This run uses the ASAP7 PDK with modified .lib files. The gates' delay, capacitance and power values were changed, so the results differ from those of the original ASAP7. The other PDK files (.lef, .gds, wire RC) are unchanged.

### src/rtl/hi_wb_initiator.sv
// hi_wb_initiator: Wishbone classic initiator that converts a valid/ready
// command stream into single 32-bit bus cycles and returns each result on a
// valid/ready response stream. One transaction is outstanding at a time and
// a bounded ack timeout guarantees forward progress.
// Optional feature macro: HI_WB_INITIATOR_STATS_EN adds the stat_txn/stat_tmo
// transaction and timeout counters.
module hi_wb_initiator #(
  parameter int unsigned TIMEOUT_CYCLES = 16,
  parameter logic [31:0] ERR_DATA       = 32'hFFFF_FFFF
) (
  input  logic        wb_clk_i,
  input  logic        wb_rst_i,
  input  logic        cmd_valid,
  output logic        cmd_ready,
  input  logic        cmd_we,
  input  logic [31:0] cmd_adr,
  input  logic [31:0] cmd_dat,
  input  logic [3:0]  cmd_sel,
  output logic        rsp_valid,
  input  logic        rsp_ready,
  output logic [31:0] rsp_dat,
  output logic        rsp_err,
  output logic        wbm_cyc_o,
  output logic        wbm_stb_o,
  output logic        wbm_we_o,
  output logic [3:0]  wbm_sel_o,
  output logic [31:0] wbm_adr_o,
  output logic [31:0] wbm_dat_o,
  input  logic        wbm_ack_i,
  input  logic [31:0] wbm_dat_i
`ifdef HI_WB_INITIATOR_STATS_EN
  ,
  output logic [15:0] stat_txn,
  output logic [15:0] stat_tmo
`endif
);

  localparam int unsigned TIMER_W = 16;
  localparam bit          TMO_EN  = (TIMEOUT_CYCLES != 0);
  // Timer value seen during the last cycle stb may stay high without ack.
  localparam logic [TIMER_W-1:0] TMO_LAST =
    TMO_EN ? TIMER_W'(TIMEOUT_CYCLES - 1) : TIMER_W'(0);

  typedef enum logic [1:0] {
    S_IDLE = 2'd0,
    S_BUS  = 2'd1,
    S_RESP = 2'd2
  } state_e;

  state_e state_q, state_d;

  logic               cmd_ready_q, cmd_ready_d;
  logic               rsp_valid_q, rsp_valid_d;
  logic [31:0]        rsp_dat_q,   rsp_dat_d;
  logic               rsp_err_q,   rsp_err_d;
  logic               cyc_q,       cyc_d;
  logic               stb_q,       stb_d;
  logic               we_q,        we_d;
  logic [3:0]         sel_q,       sel_d;
  logic [31:0]        adr_q,       adr_d;
  logic [31:0]        dat_q,       dat_d;
  logic [TIMER_W-1:0] timer_q,     timer_d;
`ifdef HI_WB_INITIATOR_STATS_EN
  logic [15:0]        stat_txn_q,  stat_txn_d;
  logic [15:0]        stat_tmo_q,  stat_tmo_d;
`endif

  logic cmd_fire_c;
  logic ack_hit_c;
  logic tmo_hit_c;
  logic rsp_fire_c;

  // Handshake and bus-completion events for the current cycle.
  always_comb begin
    cmd_fire_c = (state_q == S_IDLE) && cmd_valid && cmd_ready_q;
    ack_hit_c  = (state_q == S_BUS) && wbm_ack_i;
    tmo_hit_c  = (state_q == S_BUS) && !wbm_ack_i && TMO_EN && (timer_q >= TMO_LAST);
    rsp_fire_c = (state_q == S_RESP) && rsp_valid_q && rsp_ready;
  end

  // State register.
  always_ff @(posedge wb_clk_i) begin
    if (wb_rst_i) begin
      state_q <= S_IDLE;
    end else begin
      state_q <= state_d;
    end
  end

  // Next-state logic; an ack in the timeout cycle takes priority.
  always_comb begin
    state_d = state_q;
    unique case (state_q)
      S_IDLE: if (cmd_fire_c) state_d = S_BUS;
      S_BUS:  if (ack_hit_c || tmo_hit_c) state_d = S_RESP;
      S_RESP: if (rsp_fire_c) state_d = S_IDLE;
      default: state_d = S_IDLE;
    endcase
  end

  // Output and datapath next values, all registered below.
  always_comb begin
    cmd_ready_d = (state_d == S_IDLE);
    rsp_valid_d = (state_d == S_RESP);
    cyc_d       = (state_d == S_BUS);
    stb_d       = (state_d == S_BUS);
    rsp_dat_d   = rsp_dat_q;
    rsp_err_d   = rsp_err_q;
    we_d        = we_q;
    sel_d       = sel_q;
    adr_d       = adr_q;
    dat_d       = dat_q;
    timer_d     = timer_q;
`ifdef HI_WB_INITIATOR_STATS_EN
    stat_txn_d  = stat_txn_q;
    stat_tmo_d  = stat_tmo_q;
`endif

    if (cmd_fire_c) begin
      we_d    = cmd_we;
      sel_d   = cmd_sel;
      adr_d   = cmd_adr;
      dat_d   = cmd_dat;
      timer_d = '0;
    end

    if ((state_q == S_BUS) && stb_q && (timer_q != {TIMER_W{1'b1}})) begin
      timer_d = timer_q + TIMER_W'(1);
    end

    if (ack_hit_c) begin
      rsp_dat_d = we_q ? 32'h0 : wbm_dat_i;
      rsp_err_d = 1'b0;
    end else if (tmo_hit_c) begin
      rsp_dat_d = ERR_DATA;
      rsp_err_d = 1'b1;
    end

`ifdef HI_WB_INITIATOR_STATS_EN
    if (ack_hit_c || tmo_hit_c) stat_txn_d = stat_txn_q + 16'd1;
    if (tmo_hit_c)              stat_tmo_d = stat_tmo_q + 16'd1;
`endif
  end

  // Output and datapath registers.
  always_ff @(posedge wb_clk_i) begin
    if (wb_rst_i) begin
      cmd_ready_q <= 1'b0;
      rsp_valid_q <= 1'b0;
      rsp_dat_q   <= '0;
      rsp_err_q   <= 1'b0;
      cyc_q       <= 1'b0;
      stb_q       <= 1'b0;
      we_q        <= 1'b0;
      sel_q       <= '0;
      adr_q       <= '0;
      dat_q       <= '0;
      timer_q     <= '0;
`ifdef HI_WB_INITIATOR_STATS_EN
      stat_txn_q  <= '0;
      stat_tmo_q  <= '0;
`endif
    end else begin
      cmd_ready_q <= cmd_ready_d;
      rsp_valid_q <= rsp_valid_d;
      rsp_dat_q   <= rsp_dat_d;
      rsp_err_q   <= rsp_err_d;
      cyc_q       <= cyc_d;
      stb_q       <= stb_d;
      we_q        <= we_d;
      sel_q       <= sel_d;
      adr_q       <= adr_d;
      dat_q       <= dat_d;
      timer_q     <= timer_d;
`ifdef HI_WB_INITIATOR_STATS_EN
      stat_txn_q  <= stat_txn_d;
      stat_tmo_q  <= stat_tmo_d;
`endif
    end
  end

  assign cmd_ready = cmd_ready_q;
  assign rsp_valid = rsp_valid_q;
  assign rsp_dat   = rsp_dat_q;
  assign rsp_err   = rsp_err_q;
  assign wbm_cyc_o = cyc_q;
  assign wbm_stb_o = stb_q;
  assign wbm_we_o  = we_q;
  assign wbm_sel_o = sel_q;
  assign wbm_adr_o = adr_q;
  assign wbm_dat_o = dat_q;
`ifdef HI_WB_INITIATOR_STATS_EN
  assign stat_txn  = stat_txn_q;
  assign stat_tmo  = stat_tmo_q;
`endif

endmodule

### config.mk
export PLATFORM = asap7
export DESIGN_NAME = hi_wb_initiator
export DESIGN_NICKNAME = d
export VERILOG_FILES = /design/src/rtl/hi_wb_initiator.sv
export SDC_FILE = /design/constraint.sdc
export NUM_CORES = 1
export LEC_CHECK = 0
export ABC_CLOCK_PERIOD_IN_PS = 207
export BC_NLDM_LIB_FILES = /design/modified/asap7sc7p5t_AO_RVT_FF_nldm_211120.lib /design/modified/asap7sc7p5t_INVBUF_RVT_FF_nldm_220122.lib /design/modified/asap7sc7p5t_OA_RVT_FF_nldm_211120.lib /design/modified/asap7sc7p5t_SIMPLE_RVT_FF_nldm_211120.lib /design/modified/asap7sc7p5t_SEQ_RVT_FF_nldm_220123.lib
export BUFFER_PORTS_ARGS = -buffer_cell BUFx2_ASAP7_75t_R
export CAP_MARGIN = 20
export CELL_PAD_IN_SITES_DETAIL_PLACEMENT = 1
export CELL_PAD_IN_SITES_GLOBAL_PLACEMENT = 2
export CORE_MARGIN = 0.5
export CORE_UTILIZATION = 29
export CORNER = BC
export CTS_BUF_LIST = BUFx8_ASAP7_75t_R
export CTS_CLUSTER_SIZE = 30
export DETAILED_ROUTE_END_ITERATION = 6
export PLACE_DENSITY = 0.83
export REMOVE_ABC_BUFFERS = 1
export SLEW_MARGIN = 20
export SYNTH_ARGS = -nofsm -noshare
export SYNTH_HDL_FRONTEND = slang
export SYNTH_SLANG_ARGS = --single-unit
### constraint.sdc
# times in ps, capacitances in fF
create_clock -name wb_clk_i -period 207 [get_ports wb_clk_i]
set_clock_uncertainty 20 [all_clocks]
set_input_delay 10.35 -clock wb_clk_i [delete_from_list [all_inputs] [get_ports wb_clk_i]]
set_output_delay 10.35 -clock wb_clk_i [all_outputs]
set_load 0.5 [all_outputs]
### asap7_excerpts/config.mk
# Some lines of asap7/config.mk
# The design's config.mk overrides what is set with ?=.
export DONT_USE_CELLS          = *x1p*_ASAP7* *xp*_ASAP7*
export DONT_USE_CELLS          += SDF* ICG*
export IO_PLACER_H             ?= M4
export IO_PLACER_V             ?= M5
export MIN_ROUTING_LAYER       ?= M2
export MIN_CLK_ROUTING_LAYER   ?= M4
export MAX_ROUTING_LAYER       ?= M7
### asap7_excerpts/tech.lef
# Some lines of asap7/lef/asap7_tech_1x_201209.lef
LAYER M1
  TYPE ROUTING ;
  DIRECTION VERTICAL ;
  PITCH 0.036 ;
  WIDTH 0.018 ;
END M1
LAYER M2
  TYPE ROUTING ;
  DIRECTION HORIZONTAL ;
  WIDTH 0.018 ;
  PITCH 0.045 0.036 ;
END M2
LAYER M3
  TYPE ROUTING ;
  DIRECTION VERTICAL ;
  PITCH 0.036 ;
  WIDTH 0.018 ;
END M3
LAYER M4
  TYPE ROUTING ;
  DIRECTION HORIZONTAL ;
  PITCH 0.048 ;
  WIDTH 0.024 ;
END M4
LAYER M5
  TYPE ROUTING ;
  DIRECTION VERTICAL ;
  PITCH 0.048 ;
  WIDTH 0.024 ;
END M5
LAYER M6
  TYPE ROUTING ;
  DIRECTION HORIZONTAL ;
  PITCH 0.064 ;
  WIDTH 0.032 ;
END M6
LAYER M7
  TYPE ROUTING ;
  DIRECTION VERTICAL ;
  PITCH 0.064 ;
  WIDTH 0.032 ;
  TYPE ROUTING ;
  DIRECTION VERTICAL ;
END M7
# Some lines of asap7/lef/asap7sc7p5t_28_R_1x_220121a.lef
SITE asap7sc7p5t
  CLASS CORE ;
  SIZE 0.054 BY 0.270 ;
END asap7sc7p5t
### asap7_excerpts/setRC.tcl
# Some lines of asap7/setRC.tcl
# kohm/um and fF/um, for estimates until the routed wires are extracted.
set_layer_rc -layer M2 -resistance 4.62311E-02 -capacitance 1.84542E-01
set_layer_rc -layer M3 -resistance 3.63251E-02 -capacitance 1.53955E-01
set_layer_rc -layer M4 -resistance 2.03083E-02 -capacitance 1.89434E-01
set_layer_rc -layer M5 -resistance 1.93005E-02 -capacitance 1.71593E-01
set_layer_rc -layer M6 -resistance 1.18619E-02 -capacitance 1.76146E-01
set_layer_rc -layer M7 -resistance 1.25311E-02 -capacitance 1.47030E-01
set_wire_rc -signal -resistance 3.23151E-02 -capacitance 1.73323E-01
set_wire_rc -clock -resistance 5.13971E-02 -capacitance 1.44549E-01
### asap7_excerpts/modified/cells.lib
/* modified .lib (not the original values) */
/* Excerpt of the modified library that the flow read. Cells: for some kinds of gate, the type with
   the most instances after synthesis. Some cells of the worst setup path after synthesis are
   included. Delay tables are given for some arcs of that path, cut to the rows and columns near its
   slews and loads. Of an arc's conditions, only those that set its delay on the path are kept. The
   other tables are samples, cut to their first index points. Units and nominal conditions, the same
   in each file, are given once. Other cells, attributes and tables are omitted. */
/* /design/modified/asap7sc7p5t_AO_RVT_FF_nldm_211120.lib (modified) */
library (asap7sc7p5t_AO_RVT_FF_nldm_211120) {
  delay_model : table_lookup;
  capacitive_load_unit (1,ff);
  leakage_power_unit : "1pW";
  time_unit : "1ps";
  voltage_unit : "1V";
  nom_voltage : 0.77;
  lu_table_template (delay_template_7x7_x1) {
    variable_1 : input_net_transition;
    variable_2 : total_output_net_capacitance;
  }
  power_lut_template (power_template_7x7_x1) {
    variable_1 : input_transition_time;
    variable_2 : total_output_net_capacitance;
  }
  cell (AO22x2_ASAP7_75t_R) {
    area : 0.1458;
    pin (Y) {
      direction : output;
      function : "(A1 * A2) + (B1 * B2)";
      max_capacitance : 92.16;
      timing () {
        related_pin : "B1";
        timing_sense : positive_unate;
        timing_type : combinational;
        when : "(!A1 * A2 * B2)";
        cell_fall (delay_template_7x7_x1) {
          index_1 ("5, 10");
          index_2 ("1.44, 2.88");
          values ( \
            "17.5209, 19.8685", \
            "18.8374, 21.1847" \
          );
        }
      }
    }
    pin (A1) {
      direction : input;
      capacitance : 0.566977;
    }
    pin (A2) {
      direction : input;
      capacitance : 0.616219;
    }
    pin (B1) {
      direction : input;
      capacitance : 0.603287;
    }
    pin (B2) {
      direction : input;
      capacitance : 0.642278;
    }
  }
  cell (AOI21x1_ASAP7_75t_R) {
    area : 0.11664;
    leakage_power () {
      value : 85.6402;
    }
    pin (Y) {
      direction : output;
      function : "(!A1 * !B) + (!A2 * !B)";
      max_capacitance : 23.04;
      internal_power () {
        related_pin : "B";
        when : "(!A1 * !A2)";
        rise_power (power_template_7x7_x1) {
          index_1 ("5, 10");
          index_2 ("0.36, 0.72");
          values ( \
            "0.5684, 0.576769", \
            "0.558835, 0.563477" \
          );
        }
      }
    }
    pin (A1) {
      direction : input;
      capacitance : 1.22739;
    }
    pin (A2) {
      direction : input;
      capacitance : 1.07887;
    }
    pin (B) {
      direction : input;
      capacitance : 1.2292;
    }
  }
}
/* /design/modified/asap7sc7p5t_INVBUF_RVT_FF_nldm_220122.lib (modified) */
library (asap7sc7p5t_INVBUF_RVT_FF_nldm_211120) {
  lu_table_template (delay_template_7x7_x1) {
    variable_1 : input_net_transition;
    variable_2 : total_output_net_capacitance;
  }
  cell (BUFx2_ASAP7_75t_R) {
    area : 0.0729;
    leakage_power () {
      value : 106.114;
    }
    pin (Y) {
      direction : output;
      function : "A";
      max_capacitance : 92.16;
    }
    pin (A) {
      direction : input;
      capacitance : 0.507797;
    }
  }
  cell (BUFx6f_ASAP7_75t_R) {
    area : 0.1458;
    pin (Y) {
      direction : output;
      function : "A";
      max_capacitance : 184.32;
      timing () {
        related_pin : "A";
        timing_sense : positive_unate;
        timing_type : combinational;
        cell_fall (delay_template_7x7_x1) {
          index_1 ("5, 10, 20, 40");
          index_2 ("5.76, 11.52");
          values ( \
            "13.0271, 15.713", \
            "14.6844, 17.3901", \
            "17.723, 20.3791", \
            "22.1382, 24.9175" \
          );
        }
      }
    }
    pin (A) {
      direction : input;
      capacitance : 1.17318;
    }
  }
  cell (INVx1_ASAP7_75t_R) {
    area : 0.04374;
    leakage_power () {
      value : 20.8744;
    }
    pin (Y) {
      direction : output;
      function : "!A";
      max_capacitance : 46.08;
      timing () {
        related_pin : "A";
        timing_sense : negative_unate;
        timing_type : combinational;
        cell_rise (delay_template_7x7_x1) {
          index_1 ("5, 10, 20");
          index_2 ("0.72, 1.44, 2.88");
          values ( \
            "5.45694, 7.53187, 11.5949", \
            "7.00985, 9.29875, 13.3435", \
            "9.20752, 12.2479, 17.0388" \
          );
        }
      }
    }
    pin (A) {
      direction : input;
      capacitance : 0.717902;
    }
  }
}
/* /design/modified/asap7sc7p5t_OA_RVT_FF_nldm_211120.lib (modified) */
library (asap7sc7p5t_OA_RVT_FF_nldm_211120) {
  lu_table_template (delay_template_7x7_x1) {
    variable_1 : input_net_transition;
    variable_2 : total_output_net_capacitance;
  }
  power_lut_template (power_template_7x7_x1) {
    variable_1 : input_transition_time;
    variable_2 : total_output_net_capacitance;
  }
  cell (OA211x2_ASAP7_75t_R) {
    area : 0.11664;
    leakage_power () {
      value : 118.66;
    }
    pin (Y) {
      direction : output;
      function : "(A1 * B * C) + (A2 * B * C)";
      max_capacitance : 92.16;
      timing () {
        related_pin : "A2";
        timing_sense : positive_unate;
        timing_type : combinational;
        cell_fall (delay_template_7x7_x1) {
          index_1 ("20, 40, 80");
          index_2 ("1.44, 2.88, 5.76");
          values ( \
            "29.2784, 32.3434, 37.2954", \
            "35.4803, 38.5202, 43.498", \
            "44.7388, 47.9651, 53.1909" \
          );
        }
      }
      internal_power () {
        related_pin : "C";
        when : "(!A1 * A2 * B)";
        rise_power (power_template_7x7_x1) {
          index_1 ("5, 10, 20");
          index_2 ("1.44, 2.88");
          values ( \
            "0.227359, 0.233302", \
            "0.22525, 0.230993", \
            "0.222633, 0.227485" \
          );
        }
      }
    }
    pin (A1) {
      direction : input;
      capacitance : 0.557401;
    }
    pin (A2) {
      direction : input;
      capacitance : 0.587532;
    }
    pin (B) {
      direction : input;
      capacitance : 0.450128;
    }
    pin (C) {
      direction : input;
      capacitance : 0.460679;
    }
  }
}
/* /design/modified/asap7sc7p5t_SIMPLE_RVT_FF_nldm_211120.lib (modified) */
library (asap7sc7p5t_SIMPLE_RVT_FF_nldm_250407) {
  lu_table_template (delay_template_7x7) {
    variable_1 : input_net_transition;
    variable_2 : total_output_net_capacitance;
  }
  cell (AND3x1_ASAP7_75t_R) {
    area : 0.08748;
    cell_leakage_power : 39.979;
    leakage_power () {
      value : 39.979;
    }
    pin (Y) {
      direction : output;
      function : "(A * B * C)";
      max_capacitance : 46.08;
      timing () {
        related_pin : "A";
        timing_sense : positive_unate;
        timing_type : combinational;
        cell_rise (delay_template_7x7) {
          index_1 ("5, 10");
          index_2 ("0.72, 1.44, 2.88");
          values ( \
            "15.7137, 18.2676, 22.6285", \
            "16.9664, 19.5061, 23.8603" \
          );
        }
      }
    }
    pin (A) {
      direction : input;
      capacitance : 0.444259;
    }
    pin (B) {
      direction : input;
      capacitance : 0.416464;
    }
    pin (C) {
      direction : input;
      capacitance : 0.438884;
    }
  }
  cell (NAND2x1_ASAP7_75t_R) {
    area : 0.08748;
    cell_leakage_power : 46.7346;
    leakage_power () {
      value : 46.7346;
    }
    pin (Y) {
      direction : output;
      function : "(!A) + (!B)";
      max_capacitance : 46.08;
      timing () {
        related_pin : "A";
        timing_sense : negative_unate;
        timing_type : combinational;
        cell_rise (delay_template_7x7) {
          index_1 ("5, 10");
          index_2 ("0.72, 1.44, 2.88");
          values ( \
            "7.13454, 8.97662, 12.5574", \
            "8.64246, 10.4955, 14.1007" \
          );
        }
      }
    }
    pin (A) {
      direction : input;
      capacitance : 0.722917;
    }
    pin (B) {
      direction : input;
      capacitance : 0.723969;
    }
  }
  cell (NOR2x1_ASAP7_75t_R) {
    area : 0.08748;
    cell_leakage_power : 39.4507;
    leakage_power () {
      value : 39.4507;
    }
    pin (Y) {
      direction : output;
      function : "(!A * !B)";
      max_capacitance : 46.08;
      timing () {
        related_pin : "A";
        timing_sense : negative_unate;
        timing_type : combinational;
        cell_rise (delay_template_7x7) {
          index_1 ("5, 10");
          index_2 ("0.72, 1.44, 2.88");
          values ( \
            "5.97205, 7.63477, 10.8868", \
            "7.04476, 8.76055, 12.0289" \
          );
        }
      }
    }
    pin (A) {
      direction : input;
      capacitance : 0.81708;
    }
    pin (B) {
      direction : input;
      capacitance : 0.828143;
    }
  }
  cell (OR2x2_ASAP7_75t_R) {
    area : 0.08748;
    cell_leakage_power : 80.0993;
    leakage_power () {
      value : 80.0993;
    }
    pin (Y) {
      direction : output;
      function : "(A) + (B)";
      max_capacitance : 92.16;
    }
    pin (A) {
      direction : input;
      capacitance : 0.419107;
    }
    pin (B) {
      direction : input;
      capacitance : 0.417591;
    }
  }
  cell (OR4x1_ASAP7_75t_R) {
    area : 0.10206;
    pin (Y) {
      direction : output;
      function : "(A) + (B) + (C) + (D)";
      max_capacitance : 46.08;
      timing () {
        related_pin : "D";
        timing_sense : positive_unate;
        timing_type : combinational;
        cell_fall (delay_template_7x7) {
          index_1 ("10, 20, 40, 80");
          index_2 ("0.72, 1.44, 2.88");
          values ( \
            "28.3742, 31.4798, 36.558", \
            "30.0009, 33.1151, 38.193", \
            "32.5676, 35.7479, 40.8991", \
            "36.2463, 39.511, 44.7908" \
          );
        }
      }
    }
    pin (A) {
      direction : input;
      capacitance : 0.479559;
    }
    pin (B) {
      direction : input;
      capacitance : 0.447961;
    }
    pin (C) {
      direction : input;
      capacitance : 0.447004;
    }
    pin (D) {
      direction : input;
      capacitance : 0.460223;
    }
  }
}
/* /design/modified/asap7sc7p5t_SEQ_RVT_FF_nldm_220123.lib (modified) */
library (asap7sc7p5t_SEQ_RVT_FF_nldm_220123) {
  lu_table_template (delay_template_7x7) {
    variable_1 : input_net_transition;
    variable_2 : total_output_net_capacitance;
  }
  power_lut_template (passive_power_template_7x1) {
    variable_1 : input_transition_time;
  }
  cell (DFFHQNx1_ASAP7_75t_R) {
    area : 0.2916;
    leakage_power () {
      value : 161.247;
    }
    pin (QN) {
      direction : output;
      function : "IQN";
      max_capacitance : 46.08;
      timing () {
        related_pin : "CLK";
        timing_sense : non_unate;
        timing_type : rising_edge;
        cell_fall (delay_template_7x7) {
          index_1 ("5, 10");
          index_2 ("2.88, 5.76");
          values ( \
            "32.4211, 39.3319", \
            "33.6141, 40.5241" \
          );
        }
      }
    }
    pin (CLK) {
      direction : input;
      capacitance : 0.438488;
      internal_power () {
        when : "(!D * !QN)";
        fall_power (passive_power_template_7x1) {
          index_1 ("5, 10");
          values ( \
            "0.817531, 0.810932" \
          );
        }
      }
    }
    pin (D) {
      direction : input;
      capacitance : 0.521934;
    }
    ff (IQN,IQNN) {
      clocked_on : "CLK";
      next_state : "!D";
    }
  }
}
# results with the modified .lib
== Word-level counts from Yosys, hierarchy flattened ==
Cells that the tools add are included.

* Add/sub/neg operators: 1
* Multiply operators: 0
* Divide/modulo/power cells: 0
* Order comparisons: 1
* Eq/ne operators: 5
* Shift operators: 0
* Muxes and demuxes: 9
* Bitwise logic cells: 0
* Reductions and logical operators: 16

{| class="wikitable"
|+ Operators with widths
! cell !! number
|-
| 32-bit two-way mux || 3
|-
| 16-bit two-way mux || 2
|-
| 16-bit by 1-bit adder with 16-bit output (second input constant) || 1
|-
| 16-bit by 4-bit >= comparator with 1-bit output (second input constant) || 1
|-
| 16-bit inequality test (second input constant) || 1
|-
| 1-bit logical AND || 9
|-
| 2-bit two-way mux || 3
|-
| 2-bit one-hot mux with 3 select lines || 1
|-
| 2-bit by 1-bit equality test with 1-bit output (second input constant) || 2
|-
| 2-bit equality test (second input constant) || 2
|-
| 2-bit zero test || 2
|-
| 2-bit nonzero test || 2
|-
| 2-bit OR reduction || 1
|-
| 1-bit zero test || 1
|-
| 1-bit logical OR || 1
|}

* Flip-flop bits (word level): 123
* Bits in latches: 0
* RAM bits: 0
* Memory bits (read-only): 0
* Bits of input ports: 106
* Output and inout port bits: 106
* Logic and storage cells: 43
* Memories kept: 0

== Longest topological paths before layout ==
* Word-level depth: 7
* Mapped depth: 8
* Mapped depth without buffers: 5

== Worst setup path before layout ==
OpenSTA, ideal clock, no wires.

* Kind: reg2reg
* Start point: reg timer_q[13]
* End point: reg timer_q[1]
* Library setup time: 5.0 ps
* Arrival: 185.8 ps
* Required time: 182.0 ps
* Path slack: -3.8 ps
* Stages on the path, launching flop included: 7
* Path buffers: 1
* Clock period less this slack: 210.8 ps
* Path through: DFFHQNx1 OR4x1 OR5x1 OA211x2 BUFx6f AO22x2 AO21x2

* Word-level cells in the longest chain between the ends: 3
* Elaborated cells between the ends (all ways): 4
* Those cells by class: 1 x eq/ne; 1 x mux; 2 x reduce/logical

{| class="wikitable"
|+ RTL lines
! what !! line !! RTL
|-
| from (decl) || 62 || <nowiki>logic [TIMER_W-1:0] timer_q, timer_d;</nowiki>
|-
| from (signal assigned) || 174 || <nowiki>timer_q <= timer_d;</nowiki>
|-
| 16-bit inequality test * || 127 || <nowiki>if ((state_q == S_BUS) && stb_q && (timer_q != {TIMER_W{1'b1}})) begin</nowiki>
|-
| 1-bit logical AND * || 127 ||
|-
| 16-bit two-way mux / 2-bit nonzero test (equally long branches) || - ||
|}

Mark *: on every way between the ends. The rest lies on a longest branch, timed or not.
A chain may end at the register's enable or synchronous reset.

== Worst setup path in the final report ==
* Start point: reg timer_q[3]
* End point: reg timer_q[15]

* Word-level cells in the longest chain between the ends: 3
* Elaborated cells between the ends (all ways): 5
* Those cells by class: 1 x add/sub; 1 x eq/ne; 1 x mux; 2 x reduce/logical

{| class="wikitable"
|+ RTL lines
! what
|-
| parallel branches: the longest is 3 deep, another holds 16-bit by 1-bit adder with 16-bit output
|}

Several ways; the timed one is not identified.

== The excerpt's cells in the synthesized netlist ==
{| class="wikitable"
|+ Cells by type
! library cell !! number !! area of all instances (µm²)
|-
| INVx1 || 123 || 5.380
|-
| DFFHQNx1 || 121 || 35.284
|-
| OA211x2 || 75 || 8.748
|-
| OR2x2 || 72 || 6.299
|-
| AOI21x1 || 57 || 6.648
|-
| BUFx2 || 48 || 3.499
|-
| AND3x1 || 11 || 0.962
|-
| NAND2x1 || 11 || 0.962
|-
| OR4x1 || 9 || 0.919
|-
| BUFx6f || 3 || 0.437
|-
| NOR2x1 || 2 || 0.175
|-
| AO22x2 || 1 || 0.146
|-
| other types (20) || 86 || 8.631
|-
| all cells || 619 || 78.090
|}

== Cell delays on the worst setup path before layout ==
OpenSTA, ideal clock, no wires.

* Kind: reg2reg
* Clock arrival at the launching flip-flop: 0.0 ps

{| class="wikitable"
|+ Arcs
! library cell !! pins !! edges !! input transition (ps) !! fanout !! load (fF) !! cell delay (ps) !! output arrival (ps)
|-
| DFFHQNx1 || CLK->QN || rise->fall || 0.0 || 7 || 3.48 || 32.7 || 32.7
|-
| OR4x1 || D->Y || fall->fall || 21.5 || 1 || 0.41 || 28.9 || 61.5
|-
| OR5x1 || E->Y || fall->fall || 9.0 || 3 || 2.37 || 41.8 || 103.3
|-
| OA211x2 || A2->Y || fall->fall || 21.7 || 6 || 3.51 || 33.9 || 137.2
|-
| BUFx6f || A->Y || fall->fall || 18.1 || 10 || 5.81 || 17.2 || 154.4
|-
| AO22x2 || B1->Y || fall->fall || 8.5 || 1 || 0.63 || 17.1 || 171.5
|-
| AO21x2 || A2->Y || fall->fall || 6.0 || 1 || 0.52 || 14.3 || 185.8
|}

* Arrival: 185.8 ps
* Required time: 182.0 ps
* Path slack: -3.8 ps

# results with the modified .lib
==> key figures <==
Finish
  • # fillers: 1837
  • Util after Layout: 0.4509
  • Ant diodes: 0
  • Fin cells: 1211
  • Syn-to-layout area delta: 53.06%
  • Share of layout cells above drive strength 1: 0.6324
  • Layout Nets: 1184

Power and ir drop
  • Comb power frac: 0.194
  • Pint: 1.807 mW
  • VDD IR max: 0.006277 V
  • Sequential share of power: 0.462
  • Cell area power density: 20030 nW/um2
  • Sw frac: 0.2451
  • Static Leak: 85.43 nW
  • Clock network fraction of design power: 0.344
  • Psw: 0.5868 mW
  • Overall power consumption: 2.394 mW

Synth
  • Top post-synthesis cells by area: DFFHQNx1, OA211x2, AOI21x1, OR2x2, INVx1
  • Syn Area/Cell: 0.1262 um2
  • Ys flop type: DFFHQNx1
  • Synth Cell Area: 78.09 um2
  • Area leader, netlist: DFFHQNx1
  • Register area share after synthesis: 0.4518
  • Unique masters post-synth: 32
  • Cells after Synth: 619
  • Yosys top cell area share: 0.4518
  • Syn. warnings: 1
  • FF+latch count, synth: 121
  • Ys async rst share: 0

Timing
  • Worst Tran Pin Value: 106.2 ps
  • Fin. Hold Viols: 0
  • Final setup viols: 0
  • F_max: 4937 MHz
  • RSZ-0062 raised after global routing: no
  • Worst Slack Setup Final: 4.453 ps
  • Slew margin rel.: 0.6680
  • Minimum clock period: 202.5 ps
  • Max Slew Vio Count: 0
  • Fin crit share: 0.9785

Clock network
  • Root buffer cell: BUFx8
  • CTS tree: done
  • Clock Tree Buf Depth: 2
  • # clock sinks: 121
  • Later-pin clock latency in the skew report: 45 ps
  • CTS Buf Count: 17
  • H-tree Lvls: 4
  • Clock-pin slew on the worst setup and hold paths: 11 ps

Global routing
  • First-pass GRT wire length: 3.620 mm
  • GR Overflow Total: 0
  • Vias in the first global route: 7145
  • Largest net degree at the start of global routing: 80
  • GRT Total Usage: 0.09207

Placement
  • PortBufs: 211
  • Cells after DPL: 933
  • Pre-CTS setup slack: -2.692 ps
  • Placer Congestion: 0.5520
  • DP Wirelength: 1.352 mm

Worst setup path
  • Critical setup path kind: flip-flop to flip-flop
  • Arrival time at the worst endpoint: 216 ps
  • Critical Path RT: 220 ps
  • Crit end category: flip-flop
  • Crit-path max FO: 4
  • CP startpoint kind: flip-flop

Die
  • Initial core utilization: 0.2946
  • Core Box Area: 265.1 um2
  • Total I/O pin count: 212
  • DIE WIDTH: 17.41 um
  • Die Y: 17.41 um
  • Row count: 60
  • Die area: 303.1 um2

Flow run
  • Max-cap viol count: 0

Min path
  • Worst hold-check path type: input pin to flip-flop

Route
  • DRC: 0
  • Vias: 7414
  • Drt first pass iters: 6
  • Via density: 6.122
  • Post-route ant nets: 0
  • Drt wl/cell: 1.969 um
  • Wirelength, routed: 2.384 mm
  • Initial drt markers: 115

Status
  • Status: finished clean
-- area by class of cell --
| class | instances | area, um2 | area share |
|---|---|---|---|
| Inverter | 125 | 5.497 | 0.04599 |
| Tap cell | 120 | 3.499 | 0.02928 |
| Timing Repair Buffer | 491 | 37.56 | 0.3142 |
| Clock inverter | 15 | 1.298 | 0.01086 |
| Sequential cell | 121 | 35.28 | 0.2952 |
| Clock buffer | 17 | 2.974 | 0.02488 |
| Multi-Input combinational cell | 322 | 33.42 | 0.2796 |
-- flip-flops by register name, summed over array words and instances (netlist names) --
name,count
wbm_dat_o,32
timer_q,16
cmd_ready,1
wbm_adr_o,32
rsp_err,1
wbm_we_o,1
state_q,2
rsp_dat,32
wbm_sel_o,4
-- final timing paths --
| kind | to | from | depth (start not counted) | slack, ps |
|---|---|---|---|---|
| setup / recovery | timer_q[15]$_SDFFE_PP0P_ | timer_q[3]$_SDFFE_PP0P_ | 5 | 4 |
| hold / removal | state_q[0]$_SDFF_PP0_ | cmd_valid | 4 | 5 |
| setup reg to reg | timer_q[15]$_SDFFE_PP0P_ | timer_q[3]$_SDFFE_PP0P_ | 5 | 4 |
| hold reg to reg | rsp_err$_SDFFE_PP0P_ | rsp_err$_SDFFE_PP0P_ | 1 | 14 |
-- power groups by stage --
| stage | combinational, mW | clock [mW] | sequential, mW |
|---|---|---|---|
| after floorplan | 0.221 | 0 | 1.14 |
| after global placement | 0.359 | 0 | 1.13 |
| after detailed placement | 0.359 | 0 | 1.14 |
| after CTS | 0.434 | 0.830 | 1.11 |
| after global routing | 0.488 | 0.865 | 1.11 |
| final | 0.465 | 0.823 | 1.11 |
-- through the flow --
stage	TNS (ps)	area [um2]	hold WS [ps]
finish	0	119.5	5.222
global route	0	119.5	5.313
CTS	-0.3889	115.5	-15.31
detailed placement	-10.04	96.94	10.70
global placement	-3.653	96.94	10.11
floorplan	-7373	74.05	-13.35
-- Yosys cell counts (2+ instances only) --
library cell / instances
INVx1: 123
DFFHQNx1: 121
OA211x2: 75
OR2x2: 72
AOI21x1: 57
BUFx2: 48
AO21x1: 38
AND3x1: 11
NAND2x1: 11
OR3x1: 11
OR4x1: 9
AO32x1: 8
AND4x1: 4
AND4x2: 3
BUFx6f: 3
OA21x2: 3
AND2x2: 2
AOI22x1: 2
INVx2: 2
NOR2x1: 2
OAI21x1: 2
OR5x1: 2
-- cell usage in the layout (no fill, tap or decap), types with 3 or more instances in the layout --
master,n
BUFx2,450
INVx1,123
DFFHQNx1,121
OA211x2,76
OR2x2,72
AOI21x1,57
AO21x1,38
BUFx3,29
BUFx8,17
AND3x1,11
NAND2x1,11
OR3x1,10
BUFx6f,10
OR4x1,8
AO32x1,8
INVx3,6
INVx5,5
AND4x1,4
INVx4,4
AND4x2,3
OA21x2,3
-- critical path: stages, from the launching register on --
cell and delay [ps]:
DFFHQNx1 28, OR4x1 39, OR3x1 32, OR4x1 32
OR4x1 31, AOI21x1 8
-- metal layers --
metal / part of all wire / GRT usage / wire, um / vias up
M7: 0 / 0 / 0 / -
M6: 0 / 0 / 0 / 0
M5: 0.023 / 0.02017 / 56 / 2
M4: 0.13 / 0.04981 / 311 / 81
M3: 0.47 / 0.1770 / 1115 / 480
M2: 0.38 / 0.2046 / 901 / 3889
M1: - / - / - / 2962
-- logic make-up after synthesis --
group,synth area share
buf+inv,0.1221
compound gates,0.2717
simple gates,0.1544
flops,0.4518
-- repair_timing --
item                       in CTS  in global routing
hold endpoints to repair      109                 22
resized for setup               0                  1
pin swaps                       1                  6
cloned                          1                  1
setup endpoints to repair       5                 80
setup buffers                   0                  5
hold buffers                  195                 44
Note: power is estimated with default switching activity, not from simulation.
